<file path="src/rtl/mips_pkg.sv">
// mips_pkg: shared MIPS opcode/funct codes, ALU and mux encodings, controller state codes
package mips_pkg;
    localparam logic [5:0] OP_RTYPE = 6'b000000;
    localparam logic [5:0] OP_J     = 6'b000010;
    localparam logic [5:0] OP_JAL   = 6'b000011;
    localparam logic [5:0] OP_BEQ   = 6'b000100;
    localparam logic [5:0] OP_BNE   = 6'b000101;
    localparam logic [5:0] OP_ADDIU = 6'b001001;
    localparam logic [5:0] OP_ORI   = 6'b001101;
    localparam logic [5:0] OP_LUI   = 6'b001111;
    localparam logic [5:0] OP_LW    = 6'b100011;
    localparam logic [5:0] OP_SW    = 6'b101011;

    localparam logic [5:0] FN_MFHI  = 6'b010000;
    localparam logic [5:0] FN_MFLO  = 6'b010010;
    localparam logic [5:0] FN_MULTU = 6'b011001;
    localparam logic [5:0] FN_ADDU  = 6'b100001;
    localparam logic [5:0] FN_SUBU  = 6'b100011;
    localparam logic [5:0] FN_AND   = 6'b100100;
    localparam logic [5:0] FN_OR    = 6'b100101;
    localparam logic [5:0] FN_SLTU  = 6'b101011;

    localparam logic [2:0] ALU_AND  = 3'b000;
    localparam logic [2:0] ALU_OR   = 3'b001;
    localparam logic [2:0] ALU_ADD  = 3'b010;
    localparam logic [2:0] ALU_LUI  = 3'b100;
    localparam logic [2:0] ALU_SUB  = 3'b110;
    localparam logic [2:0] ALU_SLTU = 3'b111;

    localparam logic [1:0] SRCB_REG   = 2'b00;
    localparam logic [1:0] SRCB_FOUR  = 2'b01;
    localparam logic [1:0] SRCB_IMM   = 2'b10;
    localparam logic [1:0] SRCB_IMMSH = 2'b11;

    localparam logic [1:0] PC_ALU    = 2'b00;
    localparam logic [1:0] PC_ALUOUT = 2'b01;
    localparam logic [1:0] PC_JUMP   = 2'b10;

    localparam logic [1:0] HL_ALU = 2'b00;
    localparam logic [1:0] HL_HI  = 2'b01;
    localparam logic [1:0] HL_LO  = 2'b10;

    typedef enum logic [1:0] {FC_ALU, FC_MUL, FC_MFHI, FC_MFLO} fclass_t;

    typedef logic [3:0] state_t;
    localparam state_t S_FETCH   = 4'd0;
    localparam state_t S_DECODE  = 4'd1;
    localparam state_t S_MEMADR  = 4'd2;
    localparam state_t S_MEMRD   = 4'd3;
    localparam state_t S_MEMWB   = 4'd4;
    localparam state_t S_MEMWR   = 4'd5;
    localparam state_t S_EXEC_R  = 4'd6;
    localparam state_t S_ALUWB   = 4'd7;
    localparam state_t S_EXEC_I  = 4'd8;
    localparam state_t S_IWB     = 4'd9;
    localparam state_t S_BRANCH  = 4'd10;
    localparam state_t S_JUMP    = 4'd11;
    localparam state_t S_MULWAIT = 4'd12;
    localparam state_t S_TRAP    = 4'd13;
endpackage

</file>
<file path="src/rtl/multicycle_control_if.sv">
// multicycle_control_if: instruction/status inputs and datapath control outputs of the controller
interface multicycle_control_if #(parameter int ALUCTL_W = 3);
    logic [31:0]         instr;
    logic                zero;
    logic                mul_done;
    logic                pcwrite;
    logic                dobranch;
    logic                iord;
    logic                irwrite;
    logic                memwrite;
    logic                memtoreg;
    logic                regwrite;
    logic [4:0]          destreg;
    logic                alusrca;
    logic [1:0]          alusrcb;
    logic                immzext;
    logic [1:0]          pcsrc;
    logic [ALUCTL_W-1:0] alucontrol;
    logic [1:0]          hilosel;
    logic                mul_start;
    logic                illegal;

    modport master (
        input  instr, zero, mul_done,
        output pcwrite, dobranch, iord, irwrite, memwrite, memtoreg, regwrite, destreg,
               alusrca, alusrcb, immzext, pcsrc, alucontrol, hilosel, mul_start, illegal
    );
    modport slave (
        output instr, zero, mul_done,
        input  pcwrite, dobranch, iord, irwrite, memwrite, memtoreg, regwrite, destreg,
               alusrca, alusrcb, immzext, pcsrc, alucontrol, hilosel, mul_start, illegal
    );
endinterface

</file>
<file path="src/rtl/multicycle_control_alu_decode.sv">
// alu_decode: R-type funct to ALU operation, legality and instruction class
module alu_decode
    import mips_pkg::*;
#(
    parameter bit EN_MUL = 1'b1
) (
    input  logic [5:0] funct_i,
    output logic [2:0] alu_o,
    output logic       legal_o,
    output fclass_t    cls_o
);
    always_comb begin
        alu_o   = ALU_ADD;
        legal_o = 1'b1;
        cls_o   = FC_ALU;
        case (funct_i)
            FN_ADDU:  alu_o = ALU_ADD;
            FN_SUBU:  alu_o = ALU_SUB;
            FN_AND:   alu_o = ALU_AND;
            FN_OR:    alu_o = ALU_OR;
            FN_SLTU:  alu_o = ALU_SLTU;
            FN_MULTU: begin cls_o = FC_MUL;  legal_o = EN_MUL; end
            FN_MFHI:  begin cls_o = FC_MFHI; legal_o = EN_MUL; end
            FN_MFLO:  begin cls_o = FC_MFLO; legal_o = EN_MUL; end
            default:  legal_o = 1'b0;
        endcase
    end
endmodule

</file>
<file path="src/rtl/multicycle_control.sv">
// multicycle_control: Moore FSM sequencing the multi-cycle MIPS datapath, with
// optional ISA extensions, a multiplier wait state and an absorbing trap state
module multicycle_control
    import mips_pkg::*;
#(
    parameter bit EN_EXT   = 1'b1,
    parameter bit EN_MUL   = 1'b1,
    parameter int ALUCTL_W = 3
) (
    input logic                  clk,
    input logic                  reset_n,
    multicycle_control_if.master bus
);
    state_t     state_q, state_d;
    logic [5:0] op;
    logic [2:0] r_alu, alu;
    logic       r_legal, is_ext, unused_ok;
    fclass_t    r_cls;

    assign op        = bus.instr[31:26];
    assign is_ext    = op inside {OP_BNE, OP_ORI, OP_LUI, OP_JAL};
    assign unused_ok = ^{bus.instr[25:21], bus.instr[10:6]};

    alu_decode #(.EN_MUL(EN_MUL)) u_alu_decode (
        .funct_i(bus.instr[5:0]),
        .alu_o  (r_alu),
        .legal_o(r_legal),
        .cls_o  (r_cls)
    );

    always_ff @(posedge clk or negedge reset_n)
        if (!reset_n) state_q <= S_FETCH;
        else state_q <= state_d;

    always_comb begin
        state_d = state_q;
        case (state_q)
            S_FETCH: state_d = S_DECODE;
            S_DECODE: begin
                case (op)
                    OP_LW, OP_SW:              state_d = S_MEMADR;
                    OP_RTYPE:                  state_d = S_EXEC_R;
                    OP_ADDIU, OP_ORI, OP_LUI:  state_d = S_EXEC_I;
                    OP_BEQ, OP_BNE:            state_d = S_BRANCH;
                    OP_J, OP_JAL:              state_d = S_JUMP;
                    default:                   state_d = S_TRAP;
                endcase
                if (is_ext && !EN_EXT) state_d = S_TRAP;
            end
            S_MEMADR:  state_d = op == OP_SW ? S_MEMWR : S_MEMRD;
            S_MEMRD:   state_d = S_MEMWB;
            S_EXEC_R:  state_d = !r_legal ? S_TRAP : r_cls == FC_MUL ? S_MULWAIT : S_ALUWB;
            S_EXEC_I:  state_d = S_IWB;
            // mul_done is only sampled here, so pulses during EXEC_R or elsewhere are dropped
            S_MULWAIT: state_d = bus.mul_done ? S_FETCH : S_MULWAIT;
            S_TRAP:    state_d = S_TRAP;
            default:   state_d = S_FETCH;
        endcase
    end

    always_comb begin
        bus.pcwrite   = 1'b0;
        bus.dobranch  = 1'b0;
        bus.iord      = 1'b0;
        bus.irwrite   = 1'b0;
        bus.memwrite  = 1'b0;
        bus.memtoreg  = 1'b0;
        bus.regwrite  = 1'b0;
        bus.destreg   = 5'd0;
        bus.alusrca   = 1'b0;
        bus.alusrcb   = SRCB_REG;
        bus.immzext   = 1'b0;
        bus.pcsrc     = PC_ALU;
        bus.hilosel   = HL_ALU;
        bus.mul_start = 1'b0;
        bus.illegal   = 1'b0;
        alu           = ALU_AND;
        case (state_q)
            S_FETCH: begin
                bus.irwrite = 1'b1;
                bus.pcwrite = 1'b1;
                bus.alusrcb = SRCB_FOUR;
                alu         = ALU_ADD;
            end
            S_DECODE: begin
                bus.alusrcb = SRCB_IMMSH;
                alu         = ALU_ADD;
            end
            S_MEMADR: begin
                bus.alusrca = 1'b1;
                bus.alusrcb = SRCB_IMM;
                alu         = ALU_ADD;
            end
            S_MEMRD: bus.iord = 1'b1;
            S_MEMWB: begin
                bus.regwrite = 1'b1;
                bus.memtoreg = 1'b1;
                bus.destreg  = bus.instr[20:16];
            end
            S_MEMWR: begin
                bus.iord     = 1'b1;
                bus.memwrite = 1'b1;
            end
            S_EXEC_R: begin
                bus.alusrca   = 1'b1;
                bus.mul_start = r_legal && r_cls == FC_MUL;
                alu           = r_alu;
            end
            S_ALUWB: begin
                bus.regwrite = 1'b1;
                bus.destreg  = bus.instr[15:11];
                bus.hilosel  = r_cls == FC_MFHI ? HL_HI : r_cls == FC_MFLO ? HL_LO : HL_ALU;
            end
            S_EXEC_I: begin
                bus.alusrca = 1'b1;
                bus.alusrcb = SRCB_IMM;
                bus.immzext = op == OP_ORI;
                alu         = op == OP_ORI ? ALU_OR : op == OP_LUI ? ALU_LUI : ALU_ADD;
            end
            S_IWB: begin
                bus.regwrite = 1'b1;
                bus.destreg  = bus.instr[20:16];
            end
            S_BRANCH: begin
                bus.alusrca  = 1'b1;
                bus.pcsrc    = PC_ALUOUT;
                bus.dobranch = op == OP_BNE ? ~bus.zero : bus.zero;
                alu          = ALU_SUB;
            end
            // jal links PC+4, which the FETCH increment already left in PC
            S_JUMP: begin
                bus.pcwrite  = 1'b1;
                bus.pcsrc    = PC_JUMP;
                bus.regwrite = op == OP_JAL;
                bus.destreg  = op == OP_JAL ? 5'd31 : 5'd0;
            end
            S_TRAP: bus.illegal = 1'b1;
            default: ;
        endcase
    end

    assign bus.alucontrol = ALUCTL_W'(alu);
endmodule

</file>
<file path="src/flat_wrapper.sv">
// flat-port wrapper written by rule: the top's interface ports become plain ports
module multicycle_control_flat import mips_pkg::*;
#(
    parameter bit EN_EXT   = 1'b1,
    parameter bit EN_MUL   = 1'b1,
    parameter int ALUCTL_W = 3
)
  (clk, reset_n, bus_instr, bus_zero, bus_mul_done, bus_pcwrite, bus_dobranch, bus_iord, bus_irwrite, bus_memwrite, bus_memtoreg, bus_regwrite, bus_destreg, bus_alusrca, bus_alusrcb, bus_immzext, bus_pcsrc, bus_alucontrol, bus_hilosel, bus_mul_start, bus_illegal);
  multicycle_control_if #(.ALUCTL_W(ALUCTL_W)) bus_i ();
  input logic clk;
  input logic reset_n;
  input wire logic [$bits(bus_i.instr)-1:0] bus_instr;
  input wire logic [$bits(bus_i.zero)-1:0] bus_zero;
  input wire logic [$bits(bus_i.mul_done)-1:0] bus_mul_done;
  output wire logic [$bits(bus_i.pcwrite)-1:0] bus_pcwrite;
  output wire logic [$bits(bus_i.dobranch)-1:0] bus_dobranch;
  output wire logic [$bits(bus_i.iord)-1:0] bus_iord;
  output wire logic [$bits(bus_i.irwrite)-1:0] bus_irwrite;
  output wire logic [$bits(bus_i.memwrite)-1:0] bus_memwrite;
  output wire logic [$bits(bus_i.memtoreg)-1:0] bus_memtoreg;
  output wire logic [$bits(bus_i.regwrite)-1:0] bus_regwrite;
  output wire logic [$bits(bus_i.destreg)-1:0] bus_destreg;
  output wire logic [$bits(bus_i.alusrca)-1:0] bus_alusrca;
  output wire logic [$bits(bus_i.alusrcb)-1:0] bus_alusrcb;
  output wire logic [$bits(bus_i.immzext)-1:0] bus_immzext;
  output wire logic [$bits(bus_i.pcsrc)-1:0] bus_pcsrc;
  output wire logic [$bits(bus_i.alucontrol)-1:0] bus_alucontrol;
  output wire logic [$bits(bus_i.hilosel)-1:0] bus_hilosel;
  output wire logic [$bits(bus_i.mul_start)-1:0] bus_mul_start;
  output wire logic [$bits(bus_i.illegal)-1:0] bus_illegal;
  assign bus_i.instr = bus_instr;
  assign bus_i.zero = bus_zero;
  assign bus_i.mul_done = bus_mul_done;
  assign bus_pcwrite = bus_i.pcwrite;
  assign bus_dobranch = bus_i.dobranch;
  assign bus_iord = bus_i.iord;
  assign bus_irwrite = bus_i.irwrite;
  assign bus_memwrite = bus_i.memwrite;
  assign bus_memtoreg = bus_i.memtoreg;
  assign bus_regwrite = bus_i.regwrite;
  assign bus_destreg = bus_i.destreg;
  assign bus_alusrca = bus_i.alusrca;
  assign bus_alusrcb = bus_i.alusrcb;
  assign bus_immzext = bus_i.immzext;
  assign bus_pcsrc = bus_i.pcsrc;
  assign bus_alucontrol = bus_i.alucontrol;
  assign bus_hilosel = bus_i.hilosel;
  assign bus_mul_start = bus_i.mul_start;
  assign bus_illegal = bus_i.illegal;
  multicycle_control #(.EN_EXT(EN_EXT), .EN_MUL(EN_MUL), .ALUCTL_W(ALUCTL_W)) u_core (.clk(clk), .reset_n(reset_n), .bus(bus_i));
endmodule
</file>
<file path="config.mk">
export PLATFORM = ihp-sg13g2
export DESIGN_NAME = multicycle_control_flat
export DESIGN_NICKNAME = d
export VERILOG_FILES = /design/src/rtl/mips_pkg.sv /design/src/rtl/multicycle_control_if.sv /design/src/rtl/multicycle_control_alu_decode.sv /design/src/rtl/multicycle_control.sv /design/src/flat_wrapper.sv
export SDC_FILE = /design/constraint.sdc
export NUM_CORES = 1
export LEC_CHECK = 0
export ABC_AREA = 1
export BUFFER_PORTS_ARGS = -buffer_cell sg13g2_buf_2
export CORE_AREA = 30 30 93 96
export CTS_BUF_LIST = sg13g2_buf_8
export CTS_CLUSTER_DIAMETER = 30
export DETAILED_ROUTE_END_ITERATION = 8
export DIE_AREA = 0 0 123 126
export GPL_ROUTABILITY_DRIVEN = 0
export PLACE_DENSITY = 0.79
export SLEW_MARGIN = 5
export SYNTH_ARGS = -nofsm -noshare
export SYNTH_HDL_FRONTEND = slang
export SYNTH_HIERARCHICAL = 1
export SYNTH_SLANG_ARGS = --single-unit
export TNS_END_PERCENT = 20
</file>
<file path="constraint.sdc">
create_clock -name clk -period 0.9 [get_ports clk]
set_input_delay 0.09 -clock clk [delete_from_list [all_inputs] [get_ports clk]]
set_output_delay 0.09 -clock clk [all_outputs]
set_load 0.1 [all_outputs]
</file>
==> impl_results.md, run 1 <==
* First-pass GRT wire length at 13.7 mm
* Synth area leaders: nand2_1 (19%), dfrbpq_1 (14%), nor2_1 (13%)
* Largest net degree at the start of global routing at 7
* I/O pin count at 61
* Layout cell share with drive strength beyond 1 at 0.470
* Leakage at 81.2 nW
* Die height at 126 um
* Worst setup path class: register to output port
* YS warnings at 5
* Final worst slack at -0.331 ns
* Max-fanout violation count at 0
* Biggest register: u_core/state_q
* Final setup fails at 27
* Startpoint types: register
* #FFs+latches synth at 4
* Period utilisation layout at 1.37
* Slew Viols, Final at 0
* GRT Overall Usage at 0.0805
* Metal4 routed WL at 2.14 mm
* DR vias at 1955
* Top Registers: u_core/state_q: 4 flops
* Final Hold Viols at 0
* Clk pwr share at 0.073
* Max reg flops at 4
* Largest area contributor in the netlist: nand2_1
* PortBufs at 50
* DRT Pass-1 Iters at 4
* Synth cell count leaders: nand2_1 (38), inv_1 (26), nor2_1 (25), nor3_1 (13), nand3_1 (12)
* Filler Cells Inserted at 78
* R2r worst-path depth at 9
* Synth cell types at 21
* Max VDD drop at 0.0172 V
* Post-Syn Instances at 161
* Crit path time final at 1.23 ns
* Row cnt at 17
* Combinational share of power at 0.836
* Global route overflow at 0
* F_max at 813 MHz
* Initial DRC Count at 262
* Worst Path Max Fanout at 5
* Failing checks: setup timing
* DR DRC count at 0
* DR vias/cell at 6.52
* Worst slack at placement at -0.394 ns
* FF-to-FF setup slack at -0.17 ns
* Slew margin rel. at 0.905
* Syn nets at 197
* Die area at 15500 sq um
* CTS sink count at 4
* Pwr/cell area at 1220 nW/um^2
* Internal power at 2.31 mW
* Post-Place Cells at 280
* Post-synthesis cell area at 1450 sq um
* Status: complete, but fails checks
* Routed len/inst at 36.2 um
* Max-Cap Viols at 0
* Main synth FF type: dfrbpq_1
* RSZ-0062 raised after global routing: true
* Final nets at 337
* Metal3 routed wirelength at 4.06 mm
* Setup tns final at -6.20 ns
* Worst path required time at 0.81 ns
* Worst-skew pair later-pin latency at 0.12 ns
* Worst Max-Slew Pin Slew at 0.238 ns
* Worst min path class: input pin to async pin
* Initial Utilization at 0.361
* Switching share of power at 0.502
* Core ar. at 4010 sq um
* Area Growth Syn to Fin at 163%
* Worst Skew at 0.00189 ns
* Vias in the first global route at 1733
* Sequential fraction of the synthesis area at 0.135
* ANT nets after route at 0
* Reg-to-Reg Start: u_core/state_q[2]
* Final Non-Filler Cells at 300
* Capturing point of the worst reg2reg path: u_core/state_q[0]
* Ant. Diodes at 0
* H-tree depth at 1
* Post-DP HPWL at 6.34 mm
* Clock tree root driver cell: buf_8
* Crit. Startpoint: u_core/state_q[1]
* Share of the synthesized area in the top cell type at 0.190
* Metal2 Wirelength at 4.60 mm
* Post-Syn Area per Cell at 8.99 sq um
* TritonCTS clock tree: done
* Switching power at 2.33 mW
* Top-count cell post-synth: nand2_1
* Initial antenna violation count at 0
* Clk slew on worst S/H paths at 0.02 ns
* Clk buf depth at 2
* Tap cells at 0
* Routed WL at 10.9 mm
* Sequential fraction of design power at 0.091
* Worst setup EP type: output port
* Power Total at 4.64 mW
* Die width at 123 um
* Crit path DAT at 1.14 ns
* Total CTS buffers at 3
[power by group through the flow]
stage               Combinational [mW]  Clock (mW)  Sequential [mW]
CTS                               3.61       0.326            0.409
global route                      3.96       0.342            0.426
global placement                  3.33           0            0.395
detailed placement                3.44           0            0.401
floorplan                         1.55           0            0.401
finish                            3.88       0.337            0.423
[worst max-delay path by stage]
stage                             end  cells after the start
floorplan                bus_regwrite                      5
global placement        bus_mul_start                     10
detailed placement  u_core/state_q[0]                     12
CTS                    bus_destreg[4]                      8
global route           bus_hilosel[1]                      6
finish                 bus_hilosel[1]                      6
[final cells by class]
type                    instances  area [sq um]  share of cell area
multi-input cells             125          1230               0.323
clock buffers                   3          70.8              0.0186
clock inverters                 1          5.44             0.00143
inverters                      32           229              0.0601
flip-flops and latches          4           203              0.0534
repair buffers                135          2070               0.543
[placed cells by master (no fill, tap or decap), drive strengths merged, types with 3 or more instances in the layout]
cell,netlist,final
nor3,13,13
nor2,28,28
nor2b,3,3
a21oi,5,5
nand3,12,12
nand2,42,42
dfrbpq,4,4
buf,0,138
nand2b,3,3
inv,32,33
o21ai,7,7
[cell families (layout without fill, tap and decap cells)]
kind of cell           after synthesis  after routing  synth area share
AOI/OAI and AO/OA                   16             16             0.108
buffers and inverters               32            171             0.133
and+or+nand+nor                    109            109             0.624
DFF                                  4              4             0.135
[layer usage]
layer / global-route usage / part of all wire
Metal4: 0.0179 / 0.20
Metal5: 0 / 0.0064
Metal2: 0.219 / 0.42
Metal3: 0.103 / 0.37
[repair_timing]
action | in CTS | in global routing
setup buffers | 10 | 7
setup endpoints to repair | 29 | 29
resized for setup | 42 | 28
hold buffers | 0 | 0
pin swaps | 20 | 18
[critical path, stage by stage, from the launching register on]
cell and delay (ns):
dfrbpq_2 0.23, nand2_2 0.10, buf_1 0.10, nor2_2 0.11, inv_1 0.12, nor3_2 0.20, buf_16 0.15
[metrics by stage]
step	util	hold slack, ns	cell area (sq um)
after CTS	0.903	0.174	3620
after global routing	0.948	0.169	3800
after detailed placement	0.819	0.299	3280
after floorplan	-	0.187	1500
final	0.948	0.170	3800
after global placement	0.819	0.292	3280
(Power assumes the default switching activity.)
==> run 2, diff against run 1 <==
- PLACE_DENSITY: 0.79 -> not set
- PLACE_DENSITY_LB_ADDON: not set -> 0.08
==> run 2 against run 1 <==
Net effect: non-clock buffer count decreased by 10; sequential share of layout area increased by 0.21 points; largest cell class unchanged; final area decreased by 3.8%; the run still ends with setup timing unresolved; flip-flop and latch count unchanged; largest power group unchanged; global-route usage decreased by 2.0 points; register-to-register slack about the same; critical path depth increased by 1; hold slack improved by 0.0026 ns; critical endpoint is now bus_hilosel[0]; final cell count decreased by 3.3%; via count decreased by 13%; routed wire length decreased by 27%.
==> impl_results.md, run 2 (synthesis gave the netlist of run 1 again) <==
* DR DRC count at 0 (unchanged)
* R2r worst-path depth at 10 (was 9)
* Final nets at 327 (was 337)
* H-tree depth at 1 (unchanged)
* Crit path DAT at 1.03 ns (was 1.14 ns)
* Largest net degree at the start of global routing at 7 (unchanged)
* CTS sink count at 4 (unchanged)
* Slew Viols, Final at 0 (unchanged)
* Total CTS buffers at 3 (unchanged)
* ANT nets after route at 0 (unchanged)
* Crit. Startpoint: u_core/state_q[2] (was u_core/state_q[1])
* Post-DP HPWL at 5.29 mm (was 6.34 mm)
* Clk buf depth at 2 (unchanged)
* Commonest non-fill, non-tap cells in the layout: buf_1 (54), buf_2 (38), nand2_1 (28) (was buf_1 (62), buf_2 (39), nand2_1 (30))
* I/O pin count at 61 (unchanged)
* DRT Pass-1 Iters at 4 (unchanged)
* Layout cell share with drive strength beyond 1 at 0.472 (was 0.470)
* FF-to-FF setup slack at -0.17 ns (about the same)
* Worst Path Max Fanout at 3 (was 5)
* Row cnt at 17 (unchanged)
* Final Hold Viols at 0 (unchanged)
* Max VDD drop at 0.0191 V (was 0.0172 V)
* Routed len/inst at 27.4 um (was 36.2 um)
* PortBufs at 50 (unchanged)
* Global route overflow at 0 (unchanged)
* Die area at 15500 sq um (unchanged)
* Worst setup path endpoint: bus_hilosel[0] (was bus_hilosel[1])
* Max reg flops at 4 (unchanged)
* Worst min path class: input pin to async pin (unchanged)
* TritonCTS clock tree: done (unchanged)
* Leakage at 83.4 nW (was 81.2 nW)
* Commonest non-fill, non-tap cell in the layout: buf_1 (unchanged)
* Die width at 123 um (unchanged)
* Clock tree root driver cell: buf_8 (unchanged)
* Worst slack at placement at -0.276 ns (was -0.394 ns)
* Worst-skew pair later-pin latency at 0.12 ns (about the same)
* Max-Cap Viols at 0 (unchanged)
* Worst setup path class: register to output port (unchanged)
* Capturing point of the worst reg2reg path: u_core/state_q[3] (was u_core/state_q[0])
* Pwr/cell area at 1210 nW/um^2 (was 1220 nW/um^2)
* Vias in the first global route at 1532 (was 1733)
* DR vias at 1700 (was 1955)
* Slew margin rel. at 0.901 (was 0.905)
* Startpoint types: register (unchanged)
* Initial Utilization at 0.361 (unchanged)
* Ant. Diodes at 0 (unchanged)
* Worst Max-Slew Pin Slew at 0.247 ns (was 0.238 ns)
* Worst path required time at 0.81 ns (about the same)
* Filler Cells Inserted at 106 (was 78)
* Initial antenna violation count at 0 (unchanged)
* DR vias/cell at 5.86 (was 6.52)
* Failing checks: setup timing (unchanged)
* GRT Overall Usage at 0.0604 (was 0.0805)
* Worst setup EP type: output port (unchanged)
* RSZ-0062 raised after global routing: true (unchanged)
* Reg-to-Reg Start: u_core/state_q[2] (unchanged)
* Biggest register: u_core/state_q (unchanged)
* Tap cells at 0 (unchanged)
* Routed WL at 7.95 mm (was 10.9 mm)
* F_max at 893 MHz (was 813 MHz)
* Top Metal Used: Metal4 (was Metal5)
* First-pass GRT wire length at 10.6 mm (was 13.7 mm)
* Worst Skew at 0.00389 ns (was 0.00189 ns)
* Metal4 routed WL at 947 um (was 2.14 mm)
* Min Hold Slack at 0.172 ns (was 0.170 ns)
* Die height at 126 um (unchanged)
* Status: complete, but fails checks (unchanged)
* Period utilisation layout at 1.24 (was 1.37)
* Top Registers: u_core/state_q: 4 flops (unchanged)
* Metal3 routed wirelength at 2.75 mm (was 4.06 mm)
* Initial DRC Count at 193 (was 262)
* Area Growth Syn to Fin at 153% (was 163%)
* Final setup fails at 28 (was 27)
* Crit path time final at 1.12 ns (was 1.23 ns)
* Metal2 Wirelength at 4.25 mm (was 4.60 mm)
* Clk slew on worst S/H paths at 0.02 ns (about the same)
* Final worst slack at -0.220 ns (was -0.331 ns)
* Core ar. at 4010 sq um (unchanged)
* Max-fanout violation count at 0 (unchanged)
## run 2: cell types whose count changed in the layout (fill, tap and decap cells not counted), moves of 2 or more
| cell | delta |
|---|---|
| nor2_2 | -3 |
| buf_4 | +3 |
| nand2_1 | -2 |
| buf_1 | -8 |
| inv_4 | -3 |
| nand2_2 | +2 |
| inv_2 | +4 |
| nor2_1 | +3 |
| buf_8 | -4 |
## run 2: where the power goes
group          switching, mW  internal (mW)
Sequential            0.0551          0.358
Combinational           2.03           1.64
Clock                 0.0755          0.247
## run 2: per-stage QoR
stage / instances / setup TNS [ns] / util / power (mW) / instance area [sq um]
after detailed placement: 277 / -2.19 / 0.817 / 3.78 / 3280
after CTS: 285 / -2.77 / 0.870 / 4.25 / 3490
final: 290 / -4.31 / 0.913 / 4.41 / 3660
after global placement: 277 / -1.76 / 0.817 / 3.73 / 3280
after floorplan: 161 / -9.09 / - / 1.96 / 1500
after global routing: 290 / -5.66 / 0.913 / 4.55 / 3660
## run 2: layout make-up
class / instances / area (sq um) / share of cell area
Clock buffer: 3 / 70.8 / 0.0193
Clock inverter: 1 / 5.44 / 0.00149
Inverter: 32 / 220 / 0.0600
Multi-Input combinational cell: 125 / 1210 / 0.331
Sequential cell: 4 / 203 / 0.0555
Timing Repair Buffer: 125 / 1950 / 0.532
## run 2: what timing repair did
action / in CTS / in global routing
pin swaps: 11 / 17
resized for setup: 28 / 27
setup buffers: 4 / 5
endpoints found under the setup margin: 28 / 28
hold buffers: 0 / 0
## run 2: routing by layer
layer | global-route usage | up-vias
Metal5 | 0 | -
Metal4 | 0.00448 | 0
Metal3 | 0.0768 | 136
Metal2 | 0.174 | 789
Metal1 | - | 775
## run 2: how the worst min path moves through the flow
stage                                    to  cells past startpoint  slack, ns  startpoint
after detailed placement  u_core/state_q[1]                      1       0.29     reset_n
final                     u_core/state_q[0]                      1       0.17     reset_n
after CTS                 u_core/state_q[1]                      1       0.16     reset_n
after global placement    u_core/state_q[3]                      1       0.29     reset_n
after global routing      u_core/state_q[1]                      1       0.17     reset_n
after floorplan           u_core/state_q[0]                      0       0.19     reset_n
## run 2: worst max-delay path, stage by stage (launching register included)
cell	delay (ns)
dfrbpq_2	0.20
inv_4	0.04
nor2_2	0.11
inv_2	0.06
nor2_2	0.12
inv_2	0.08
nor3_2	0.17
buf_16	0.13
==> run 3, diff against run 2 <==
- SETUP_SLACK_MARGIN: not set -> 0.4
==> run 3 against run 2 <==
Net effect: the flow still finishes with violations (setup timing); count of clock-buffer cells in the layout is the same; final cell count shrank 0.34%; first-iteration DRC count fell by 7.3%; global-route usage unchanged; sequential power barely moved; worst setup slack worse by 0.054 ns; largest power group unchanged; routed wire length is 2.7% higher; via count fell by 0.41%; final area shrank 0.55%; critical path depth up 1; critical endpoint is now bus_destreg[2].
==> impl_results.md, run 3 (synthesis gave the netlist of run 1 again) <==
* Routed WL at 8.17 mm (was 7.95 mm)
* Most frequent CP cell: nand2_1
* Clk pwr share at 0.073 (about the same)
* Clk buf depth at 2 (unchanged)
* Ant. Diodes at 0 (unchanged)
* GRT Metal4 Usage at 0.00299 (was 0.00448)
* Largest net degree at the start of global routing at 7 (unchanged)
* H-tree depth at 1 (unchanged)
* Post-route core utilization at 0.908 (was 0.913)
* Initial DRC Count at 179 (was 193)
* Layout cell share with drive strength beyond 1 at 0.460 (was 0.472)
* Leakage at 83.7 nW (was 83.4 nW)
* Slew margin rel. at 0.904 (was 0.901)
* Tap cells at 0 (unchanged)
* Crit path time final at 1.17 ns (was 1.12 ns)
* Commonest non-fill, non-tap cell in the layout: buf_1 (unchanged)
* Switching power at 2.20 mW (was 2.16 mW)
* Failing checks: setup timing (unchanged)
* CP top delay family: simple AND/OR/NAND/NOR gates (unchanged)
* Die width at 123 um (unchanged)
* Global route overflow at 0 (unchanged)
* DR vias/cell at 5.86 (about the same)
* Worst min path class: input pin to async pin (unchanged)
* PortBufs at 50 (unchanged)
* Worst Skew at 0.00196 ns (was 0.00389 ns)
* F_max at 851 MHz (was 893 MHz)
* Metal3 usage at 0.0743 (was 0.0768)
* Max-fanout violation count at 0 (unchanged)
* Final worst slack at -0.275 ns (was -0.220 ns)
* Worst slack at placement at -0.276 ns (unchanged)
* DR vias at 1693 (was 1700)
* Switching share of power at 0.495 (was 0.491)
* Worst setup EP type: output port (unchanged)
* Worst Path Max Fanout at 6 (was 3)
* Global routing's busiest layer: Metal2 (unchanged)
* Metal2 global-route usage at 0.179 (was 0.174)
* Final Hold Viols at 0 (unchanged)
* GRT Overall Usage at 0.0604 (unchanged)
* Core ar. at 4010 sq um (unchanged)
* Status: complete, but fails checks (unchanged)
* Initial Utilization at 0.361 (unchanged)
* Commonest non-fill, non-tap cells in the layout: buf_1 (52), buf_2 (39), nand2_1 (35) (was buf_1 (54), buf_2 (38), nand2_1 (28))
* Area Growth Syn to Fin at 151% (was 153%)
* WP buf/inv at 3 (was 4)
* DRT Pass-1 Iters at 4 (unchanged)
* First-pass GRT wire length at 10.5 mm (was 10.6 mm)
* Sequential fraction of design power at 0.093 (was 0.094)
* Final nets at 326 (was 327)
* Max-Cap Viols at 0 (unchanged)
* Worst path required time at 0.81 ns (about the same)
* Startpoint types: register (unchanged)
* Row cnt at 17 (unchanged)
* Internal power at 2.25 mW (about the same)
* CTS sink count at 4 (unchanged)
* Clock tree root driver cell: buf_8 (unchanged)
* Die area at 15500 sq um (unchanged)
* DR DRC count at 0 (unchanged)
* I/O pin count at 61 (unchanged)
* RSZ-0062 raised after global routing: true (unchanged)
* Clk slew on worst S/H paths at 0.02 ns (about the same)
* Cell Chain, Critical Path: inv_4, nor2_2, nand2_1, o21ai_1, buf_2, nand2_1, nand3_1, buf_16 (was inv_4, nor2_2, inv_2, nor2_2, inv_2, nor3_2, buf_16)
* Slowest CP cell: dfrbpq_2 (unchanged)
* Worst setup path class: register to output port (unchanged)
* Pwr/cell area at 1220 nW/um^2 (was 1210 nW/um^2)
* Initial antenna violation count at 0 (unchanged)
* Crit path DAT at 1.08 ns (was 1.03 ns)
* Max reg flops at 4 (unchanged)
* Total CTS buffers at 3 (unchanged)
* Routed len/inst at 28.3 um (was 27.4 um)
* Worst-skew pair later-pin latency at 0.12 ns (about the same)
* Worst Max-Slew Pin Slew at 0.240 ns (was 0.247 ns)
* Top Registers: u_core/state_q: 4 flops (unchanged)
* Final setup fails at 29 (was 28)
* Slew Viols, Final at 0 (unchanged)
* Combinational share of power at 0.834 (was 0.833)
* TritonCTS clock tree: done (unchanged)
* Biggest register: u_core/state_q (unchanged)
* Power Total at 4.45 mW (was 4.41 mW)
* Die height at 126 um (unchanged)
* Post-DP HPWL at 5.29 mm (unchanged)
* Setup tns final at -4.75 ns (was -4.31 ns)
* Period utilisation layout at 1.31 (was 1.24)
* ANT nets after route at 0 (unchanged)
* Vias in the first global route at 1508 (was 1532)
* CTS Hold Bufs at 0 (unchanged)
* Worst path max stage delay at 0.20 ns (about the same)
* Max VDD drop at 0.00487 V (was 0.0191 V)
-- run 3: cell count changes in the layout (fill, tap and decap cells not counted), moves of 2 or more --
cell and delta:
nand2_1 +7, nand2_2 -7, a21oi_1 -3, a21oi_2 +3, inv_2 -3, buf_1 -2, inv_1 +2, inv_4 +2
-- run 3: routing by layer --
metal   wire length, um  up-vias
Metal2             4420      786
Metal3             2900      133
Metal4              848        2
Metal5                3        -
Metal1                -      772
-- run 3: repair_timing --
action                                  in CTS  in global routing
endpoints found under the setup margin      29                 29
pin swaps                                   15                 13
setup buffers                                4                  4
resized for setup                           31                 19
-- run 3: cell type report --
| class | instances | area [sq um] |
|---|---|---|
| Multi-Input combinational cell | 125 | 1210 |
| Clock inverter | 1 | 5.44 |
| Timing Repair Buffer | 124 | 1930 |
| Clock buffer | 3 | 70.8 |
| Inverter | 32 | 212 |
| Sequential cell | 4 | 203 |
| Fill cell | 109 | 370 |
-- run 3: power by group through the flow --
stage / Sequential (mW) / Combinational, mW / Clock [mW]
CTS: 0.402 / 3.53 / 0.325
detailed placement: 0.394 / 3.39 / 0
finish: 0.414 / 3.71 / 0.326
global placement: 0.391 / 3.34 / 0
global route: 0.419 / 3.82 / 0.336
floorplan: 0.401 / 1.55 / 0
-- run 3: final timing paths --
check | start | to | slack [ns] | cells past startpoint
hold / removal | reset_n | u_core/state_q[0] | 0.18 | 1
min in group clk | bus_instr[26] | u_core/state_q[2] | 0.38 | 6
max in group asynchronous | reset_n | u_core/state_q[2] | 0.70 | 1
setup reg to reg | u_core/state_q[2] | u_core/state_q[3] | -0.21 | 10
hold reg to reg | u_core/state_q[1] | u_core/state_q[2] | 0.62 | 5
setup / recovery | u_core/state_q[2] | bus_destreg[2] | -0.27 | 8
-- run 3: per-stage QoR --
step	std cells	hold slack, ns	instance area, sq um
after detailed placement	277	0.288	3280
after global placement	277	0.286	3280
after global routing	289	0.175	3640
final	289	0.181	3640
after floorplan	161	0.187	1500
after CTS	285	0.162	3530
